===== src/rtl/axi4_capture_pkg.sv =====
// Shared types and helpers for the packet-capture FIFO.
package axi4_capture_pkg;

    typedef enum logic {
        StAccept = 1'b0,
        StDrop   = 1'b1
    } state_e;

    // One extra pointer bit distinguishes full from empty.
    function automatic int ptr_width(input int depth);
        return $clog2(depth) + 1;
    endfunction

endpackage


===== src/rtl/axi4_packet_capture_ram.sv =====
// Capture storage: one synchronous write port, one asynchronous read port.
module axi4_packet_capture_ram #(
    parameter int WIDTH = 33,
    parameter int DEPTH = 16
) (
    input  logic                     aclk,
    input  logic                     wr_en,
    input  logic [$clog2(DEPTH)-1:0] wr_addr,
    input  logic [WIDTH-1:0]         wr_data,
    input  logic [$clog2(DEPTH)-1:0] rd_addr,
    output logic [WIDTH-1:0]         rd_data
);

    logic [WIDTH-1:0] mem [DEPTH];

    always_ff @(posedge aclk) begin
        if (wr_en) begin
            mem[wr_addr] <= wr_data;
        end
    end

    assign rd_data = mem[rd_addr];

endmodule


===== src/rtl/axi4_s_packet_capture.sv =====
// Packet-granular capture FIFO: a non-backpressurable debug stream in, AXI4-Stream out.
// Packets that do not fit are dropped whole and counted.
module axi4_s_packet_capture
    import axi4_capture_pkg::*;
#(
    parameter int DATA_SIZE  = 32,
    parameter int DEPTH      = 16,
    parameter int COUNT_SIZE = 16
) (
    input  logic                  aclk,
    input  logic                  aresetn,
    input  logic [DATA_SIZE-1:0]  s_data,
    input  logic                  s_valid,
    input  logic                  s_last,
    output logic [DATA_SIZE-1:0]  m_axis_tdata,
    output logic                  m_axis_tvalid,
    output logic                  m_axis_tlast,
    input  logic                  m_axis_tready,
    input  logic                  overflow_clear,
    output logic                  overflow,
    output logic [COUNT_SIZE-1:0] drop_count
);

    localparam int PW = ptr_width(DEPTH);
    localparam int AW = PW - 1;

    logic [PW-1:0]      wr_ptr;
    logic [PW-1:0]      commit_ptr;
    logic [PW-1:0]      rd_ptr;
    state_e             state;
    logic               full;
    logic               wr_en;
    logic               drop_beat;
    logic               rd_fire;
    logic [DATA_SIZE:0] rd_entry;

    // Occupancy counts the uncommitted tail as well, so a packet never outgrows the storage.
    assign full      = (wr_ptr - rd_ptr) == PW'(DEPTH);
    assign wr_en     = (state == StAccept) && s_valid && !full;
    assign drop_beat = (state == StAccept) && s_valid && full;
    assign rd_fire   = m_axis_tvalid && m_axis_tready;

    assign m_axis_tvalid = (rd_ptr != commit_ptr);
    assign m_axis_tdata  = m_axis_tvalid ? rd_entry[DATA_SIZE-1:0] : '0;
    assign m_axis_tlast  = m_axis_tvalid & rd_entry[DATA_SIZE];

    axi4_packet_capture_ram #(
        .WIDTH (DATA_SIZE + 1),
        .DEPTH (DEPTH)
    ) u_ram (
        .aclk    (aclk),
        .wr_en   (wr_en),
        .wr_addr (wr_ptr[AW-1:0]),
        .wr_data ({s_last, s_data}),
        .rd_addr (rd_ptr[AW-1:0]),
        .rd_data (rd_entry)
    );

    always_ff @(posedge aclk or negedge aresetn) begin
        if (!aresetn) begin
            wr_ptr     <= '0;
            commit_ptr <= '0;
            rd_ptr     <= '0;
            state      <= StAccept;
            overflow   <= 1'b0;
            drop_count <= '0;
        end else begin
            if (rd_fire) begin
                rd_ptr <= rd_ptr + 1'b1;
            end

            // A fresh drop takes priority over a clear request in the same cycle.
            if (drop_beat) begin
                overflow <= 1'b1;
            end else if (overflow_clear) begin
                overflow <= 1'b0;
            end

            if (drop_beat && (drop_count != '1)) begin
                drop_count <= drop_count + 1'b1;
            end

            case (state)
                StAccept: begin
                    if (s_valid) begin
                        if (!full) begin
                            wr_ptr <= wr_ptr + 1'b1;
                            if (s_last) begin
                                commit_ptr <= wr_ptr + 1'b1;
                            end
                        end else begin
                            // Throw away the partial packet already written.
                            wr_ptr <= commit_ptr;
                            if (!s_last) begin
                                state <= StDrop;
                            end
                        end
                    end
                end
                StDrop: begin
                    if (s_valid && s_last) begin
                        state <= StAccept;
                    end
                end
                default: state <= StAccept;
            endcase
        end
    end

endmodule


===== config.mk =====
export PLATFORM = ihp-sg13g2
export DESIGN_NAME = axi4_s_packet_capture
export DESIGN_NICKNAME = d
export VERILOG_FILES = /design/src/rtl/axi4_capture_pkg.sv /design/src/rtl/axi4_packet_capture_ram.sv /design/src/rtl/axi4_s_packet_capture.sv
export SDC_FILE = /design/constraint.sdc
export NUM_CORES = 1
export LEC_CHECK = 0
export BUFFER_PORTS_ARGS = -buffer_cell sg13g2_buf_2
export CORE_ASPECT_RATIO = 0.9
export CORE_MARGIN = 30
export CORE_UTILIZATION = 35
export CTS_CLUSTER_SIZE = 5
export DETAILED_ROUTE_END_ITERATION = 10
export GPL_TIMING_DRIVEN = 0
export RECOVER_POWER = 100
export SLEW_MARGIN = 20
export SYNTH_ARGS = -nofsm -noshare
export SYNTH_HDL_FRONTEND = slang
export SYNTH_SLANG_ARGS = --single-unit

===== constraint.sdc =====
create_clock -name aclk -period 2.77 [get_ports aclk]
set_input_delay 0.554 -clock aclk [delete_from_list [all_inputs] [get_ports aclk]]
set_output_delay 0.554 -clock aclk [all_outputs]
set_load 0.01 [all_outputs]

==> flow_metrics.py, run 1 <==
metrics = {
    "global_routing": {
        "antenna_found_initial": 0,
        "grt_overflow": 0,
        "grt_pass1_wl_um": 154000,
        "track_usage_pct": 7.49,
        "grt_max_degree": 17,
        "grt_pass1_vias": 17400,
    },
    "yosys": {
        "syn_inst": 1686,
        "synth_seq_area_share_pct": 56.9,
        "synth.distinct_cells": 36,
        "avgSynthCellArea_sq_um": 28.6,
        "ys_ff_latch": 561,
        "synthFlopType": "dfrbpq_1",
        "yosys_warnings": 1,
        "netlist_area_sq_um": 48300,
    },
    "clock_network": {
        "ctsHtreeMaxLevel": 5,
        "cts.path.max_buffers": 4,
        "cts.clk_slew.worst_paths_ns": 0.02,
        "cts_tree": "done",
        "clk_latency_ns": 0.39,
        "cts.sinks": 561,
        "clockRootBuffer": "buf_16",
        "cts_setup_buffers": 0,
        "cts_buffers": 162,
    },
    "timing": {
        "fin_ws_ns": 0.170,
        "worst_pin_slew_ns": 0.468,
        "fin_skew_ns": 0.0104,
        "grt_setup_unrepaired": "no",
        "fin_crit_sh_pct": 93.9,
        "drv_slew": 0,
        "period_minus_slack_ns": 2.60,
        "setup_viol": 0,
        "slew_headroom_pct": 81.3,
        "finalHoldViolations": 0,
        "max_clock_freq_mhz": 385,
        "drv_fanout": 1,
    },
    "power_and_ir_drop": {
        "netSwitchingPower_uw": 9000,
        "powerDensity_nw_per_um2": 663,
        "pwr-share-clk_pct": 31.7,
        "p_sw_share_pct": 22.5,
        "vdd_drop_max_v": 0.0114,
        "power_leakage_uw": 5.35,
        "power_frac_seq_pct": 43.5,
        "internal_power_uw": 31100,
        "pwr-share-comb_pct": 24.8,
        "total_power_uw": 40100,
    },
    "route": {
        "ant_nets": 0,
        "dr_wl_metal4_um": 2090,
        "avgRoutedWirePerCell_um": 41.9,
        "first_pass_iters": 4,
        "route.metal3.wl_um": 50200,
        "routed_wl_um": 108000,
        "vias_per_cell": 6.14,
        "route.detailed.drc": 0,
        "drt-metal2-wl_um": 56000,
        "drt_iter0_drc": 717,
        "via_count": 15900,
    },
    "setup_path": {
        "crit_chain": "buf_8 > buf_2 > buf_1 > buf_1 > mux4_1 > nor2b_1 > nor4_1 > buf_2",
        "slowest_stage": "buf_1",
        "required_ns": 2.22,
        "slowest_delay_ns": 0.40,
        "worstPathArrival_ns": 2.05,
        "critPathCaptureType": "primary output",
        "worstSetupStartpointType": "flop",
        "path_buf_inv": 5,
        "crit_type": "flop to primary output",
        "path_max_fanout": 8,
        "critPathTopFamily": "buffers and inverters",
    },
    "finish": {
        "finalNonFillerCells": 2585,
        "layout_common_cells": "dfrbpq_1, mux2_1, tiehi, buf_1, buf_16",
        "final_nets": 2608,
        "syn_to_final_growth_pct": 25.1,
        "drive_gt1_share_pct": 11.2,
        "mostFrequentLayoutCell": "dfrbpq_1",
        "n_antenna_cell": 0,
    },
    "placement": {
        "numPortBuffers": 55,
        "place_congestion": 0.484,
        "placed_cells": 2406,
        "hpwl_um": 82400,
        "pre_cts_ws_ns": -0.447,
    },
    "floorplan": {
        "core_region_area_sq_um": 138000,
        "boundaryPins": 89,
        "rows": 93,
        "initial_utilization_pct": 35.1,
        "die_x_um": 452,
        "n_tap_cell": 0,
        "die_h_um": 412,
        "die-area_sq_um": 186000,
    },
    "status": {
        "violations": "fanout limit",
        "outcome": "finished, violations left",
    },
    "worst_hold_path": {
        "hp-class": "flop to flop",
    },
    "flow_run": {
        "maxCapViolCount": 0,
    },
}
==> through the flow <==
stage          instance area [sq um]  util, %  TNS, ns  hold slack, ns
3_5_place_dp                   53600     39.0    -5.12           0.291
4_1_cts                        61800     45.0        0           0.275
5_1_grt                        60400     43.9        0           0.272
3_3_place_gp                   52600     38.3        0           0.279
6_report                       60400     43.9        0           0.292
2_1_floorplan                  52100        -        0           0.279
==> final cells by class <==
type	count	area, sq um
flip-flops and latches	561	27500
clock inverters	1	5.44
clock buffers	178	8050
fillers	7590	77100
inverters	4	21.8
tie cells	528	3830
plain buffers	206	2040
repair buffers	193	1590
multi-input cells	914	17400
==> registers in the layout, indices dropped and copies added (netlist names) <==
signal,cells
commit_ptr,5
drop_count,16
overflow,1
rd_ptr,5
state,1
u_ram.mem,528
wr_ptr,5
==> layer usage <==
layer | GRT usage [%] | part of all wire (%) | up-vias
Metal1 | - | - | 8092
Metal2 | 17.5 | 52 | 7582
Metal3 | 12.7 | 46 | 204
Metal4 | 0.157 | 1.9 | 6
Metal5 | 0 | 0.066 | -
==> synthesized netlist by cell type (4+ instances only) <==
cell type	instances	share of area, %
o21ai_1	5	0.094
nand3_1	19	0.36
buf_16	27	2.5
nand2b_1	10	0.19
nand2_1	14	0.21
nor4_1	6	0.14
nand3b_1	5	0.13
nand4_1	6	0.14
inv_1	4	0.045
dfrbpq_1	561	57
and4_1	4	0.12
buf_8	45	2.2
a22oi_1	58	1.3
mux4_1	132	10
buf_4	14	0.42
xnor2_1	23	0.69
mux2_1	539	20
xor2_1	7	0.21
and2_1	7	0.13
a21oi_1	36	0.68
nor2b_1	9	0.17
buf_1	94	1.4
and3_1	4	0.11
buf_2	26	0.49
nor3_1	10	0.19
nor2_1	6	0.090
==> final timing paths <==
check                                                   end  cells past startpoint  slack [ns]                        from
worst max-delay path                        m_axis_tdata[3]                      8        0.17       rd_ptr[2]$_DFFE_PN0P_
worst min-delay path             drop_count[10]$_DFFE_PN0P_                      1        0.29  drop_count[10]$_DFFE_PN0P_
worst max register to register  u_ram.mem[14][28]$_DFFE_PP_                     14        0.23       wr_ptr[3]$_DFFE_PN0P_
worst min register to register   drop_count[10]$_DFFE_PN0P_                      1        0.29  drop_count[10]$_DFFE_PN0P_
max in group asynchronous        drop_count[11]$_DFFE_PN0P_                      5        1.47                     aresetn
min in group asynchronous             wr_ptr[4]$_DFFE_PN0P_                      2        0.65                     aresetn
==> power groups by stage <==
stage / Combinational [uW] / Clock, uW / Sequential [uW]
6_report: 9940 / 12700 / 17400
2_1_floorplan: 7320 / 0 / 17000
4_1_cts: 10500 / 12700 / 17400
5_1_grt: 10800 / 13100 / 17700
3_3_place_gp: 9920 / 0 / 17300
3_5_place_dp: 10400 / 0 / 17500
==> what timing repair did <==
| action | in CTS | in global routing |
|---|---|---|
| endpoints found under the setup margin | 33 | 27 |
| gates resized for setup | 42 | 17 |
| hold buffers | 0 | 0 |
==> kinds of logic (layout without fill, tap and decap cells) <==
| family | after synthesis | count (layout) | synth area share, % |
|---|---|---|---|
| compound gates | 100 | 100 | 2.10 |
| xor+xnor | 30 | 30 | 0.902 |
| buf+inv | 210 | 582 | 7.10 |
| flops | 561 | 561 | 56.9 |
| mux | 671 | 671 | 30.7 |
| other cells | 1 | 528 | 0.0150 |
| simple gates | 113 | 113 | 2.29 |
(Power assumes the default switching activity.)
==> inputs of run 2 (changes only) <==
==> constraint.sdc (replaced) <==
create_clock -name aclk -period 2.77 [get_ports aclk]
set_input_delay 0.4155 -clock aclk [delete_from_list [all_inputs] [get_ports aclk]]
set_output_delay 0.4155 -clock aclk [all_outputs]
set_load 0.01 [all_outputs]
==> run 2 against run 1 <==
Effect of this change: the run still ends with fanout limit unresolved; register-to-register slack got worse by 0.03 ns; clock skew fell by 0.0024 ns; combinational power barely moved; worst hold slack got worse by 0.11 ns; die area did not move; count of clock-buffer cells in the layout did not move; non-clock buffer count did not move; global-route usage barely moved; sequential share of layout area rose by 0.053 points; sequential power barely moved; largest power group unchanged.
==> flow_metrics.py, run 2 (synthesis gave the netlist of run 1 again) <==
metrics = {
    "route": {
        "route.detailed.drc": 0,
        "via_count": 15900,
        "avgRoutedWirePerCell_um": 42.0,
        "routed_wl_um": 109000,
        "first_pass_iters": 4,
        "ant_nets": 0,
        "vias_per_cell": 6.17,
        "drt_iter0_drc": 690,
    },
    "setup_path": {
        "required_ns": 2.35,
        "r2r_start": "wr_ptr[3]$_DFFE_PN0P_",
        "slowest_delay_ns": 0.30,
        "worstPathArrival_ns": 2.24,
        "slowest_stage": "buf_2",
        "worst-r2r-setup-slack_ns": 0.20,
        "reg2reg_depth": 14,
        "path_max_fanout": 8,
        "cpMostUsedCell": "buf_2",
        "worstSetupStartpointType": "flop",
        "crit_chain": "buf_8 > buf_2 > buf_1 > buf_2 > buf_2 > mux4_1 > nor2b_1 > nor4_2 > buf_1",
        "rr_endpoint": "u_ram.mem[14][28]$_DFFE_PP_",
        "crit_type": "flop to primary output",
        "critPathCaptureType": "primary output",
    },
    "timing": {
        "drv_fanout": 1,
        "drv_slew": 0,
        "grt_setup_unrepaired": "no",
        "slew_headroom_pct": 79.9,
        "setup_viol": 0,
        "max_clock_freq_mhz": 377,
        "finalHoldViolations": 0,
        "period_minus_slack_ns": 2.65,
        "worst_pin_slew_ns": 0.503,
        "fin_crit_sh_pct": 95.8,
        "finalSetupTns_ns": 0,
        "fin_skew_ns": 0.00800,
    },
    "clock_network": {
        "cts.clk_slew.worst_paths_ns": 0.02,
        "cts.sinks": 561,
        "ctsHtreeMaxLevel": 5,
        "holdBufCountCts": 0,
        "cts_setup_buffers": 0,
        "clockRootBuffer": "buf_16",
        "cts.path.max_buffers": 4,
        "clk_latency_ns": 0.40,
        "cts_buffers": 162,
        "cts_tree": "done",
    },
    "finish": {
        "design_area_sq_um": 60300,
        "largest_reg_flops": 528,
        "top_register": "u_ram.mem",
        "layout_common_cells": "dfrbpq_1, mux2_1, tiehi, buf_1, buf_16",
        "mostFrequentLayoutCell": "dfrbpq_1",
        "drive_gt1_share_pct": 10.8,
        "syn_to_final_growth_pct": 25.0,
        "final_nets": 2608,
        "top_regs": "u_ram.mem: 528 flops, drop_count: 16 flops",
        "finalNonFillerCells": 2585,
        "n_antenna_cell": 0,
    },
    "placement": {
        "placed_cells": 2406,
        "hpwl_um": 82400,
        "place_congestion": 0.484,
        "placed_cell_area_sq_um": 53600,
        "numPortBuffers": 55,
    },
    "floorplan": {
        "core_region_area_sq_um": 138000,
        "die_x_um": 452,
        "initial_utilization_pct": 35.1,
        "boundaryPins": 89,
        "n_tap_cell": 0,
        "die_h_um": 412,
        "rows": 93,
        "die-area_sq_um": 186000,
    },
    "global_routing": {
        "grt_pass1_wl_um": 154000,
        "grt_pass1_vias": 17400,
        "track_usage_pct": 7.49,
        "grt_overflow": 0,
        "antenna_found_initial": 0,
        "grt_max_degree": 17,
    },
    "power_and_ir_drop": {
        "internal_power_uw": 31000,
        "powerDensity_nw_per_um2": 664,
        "power_leakage_uw": 5.35,
        "netSwitchingPower_uw": 9040,
        "pwr-share-clk_pct": 31.7,
        "vdd_drop_max_v": 0.0135,
        "p_sw_share_pct": 22.6,
        "total_power_uw": 40100,
        "power_frac_seq_pct": 43.5,
        "pwr-share-comb_pct": 24.8,
    },
    "flow_run": {
        "maxCapViolCount": 0,
    },
    "worst_hold_path": {
        "hold_path_end": "state$_DFF_PN0_",
        "holdPathStages": 2,
        "hp-class": "primary input to flop",
        "min_from": "s_valid",
    },
    "status": {
        "outcome": "finished, violations left",
        "violations": "fanout limit",
    },
}
[run 2: worst max-delay path by stage]
stage                     slack (ns)                to                   from
final                           0.12   m_axis_tdata[5]  rd_ptr[0]$_DFFE_PN0P_
after CTS                      0.005  m_axis_tdata[18]  rd_ptr[1]$_DFFE_PN0P_
after global placement          0.50  m_axis_tdata[22]  rd_ptr[2]$_DFFE_PN0P_
after detailed placement       -0.31  m_axis_tdata[16]  rd_ptr[0]$_DFFE_PN0P_
after floorplan                 1.28  m_axis_tdata[18]  rd_ptr[2]$_DFFE_PN0P_
after global routing          0.0006  m_axis_tdata[27]  rd_ptr[0]$_DFFE_PN0P_
[run 2: worst max-delay path: cells and delay by family, from the launching register on]
family / cells / cell delay [ns]
muxes: 1 / 0.23
DFF: 1 / 0.18
and+or+nand+nor: 2 / 0.32
buffers and inverters: 6 / 1.11
[run 2: routing by layer]
metal | global-route usage, % | vias to the layer above | part of all wire, % | routed length [um]
Metal1 | - | 8089 | - | -
Metal2 | 17.5 | 7658 | 52 | 56600
Metal3 | 12.7 | 198 | 46 | 50500
Metal4 | 0.155 | 2 | 1.4 | 1500
Metal5 | 0 | - | 0.0064 | 7
[run 2: final cells by class]
type / instances / area, sq um
Fill cell: 7607 / 77200
Sequential cell: 561 / 27500
Clock buffer: 178 / 8050
Timing Repair Buffer: 193 / 1530
Inverter: 4 / 21.8
Buffer: 206 / 2020
Multi-Input combinational cell: 914 / 17400
Clock inverter: 1 / 5.44
Tie cell: 528 / 3830
[run 2: power by group through the flow]
stage | logic (uW) | registers [uW] | clock network [uW]
floorplan | 7320 | 17000 | 0
global placement | 9920 | 17300 | 0
detailed placement | 10400 | 17500 | 0
CTS | 10500 | 17400 | 12700
global route | 10700 | 17700 | 13100
finish | 9940 | 17400 | 12700
[run 2: per-stage QoR]
stage	utilization [%]	hold WS [ns]	worst slack (ns)
2_1_floorplan	-	0.279	1.28
4_1_cts	44.9	0.136	0.00485
3_3_place_gp	38.3	0.279	0.497
5_1_grt	43.9	0.139	0.000631
3_5_place_dp	39.0	0.291	-0.308
6_report	43.9	0.183	0.117
[run 2: what timing repair did]
action | in CTS | in global routing
setup endpoints to repair | 32 | 27
resized for setup | 24 | 13
gates cloned | 0 | 0
hold endpoints to repair | 0 | 0
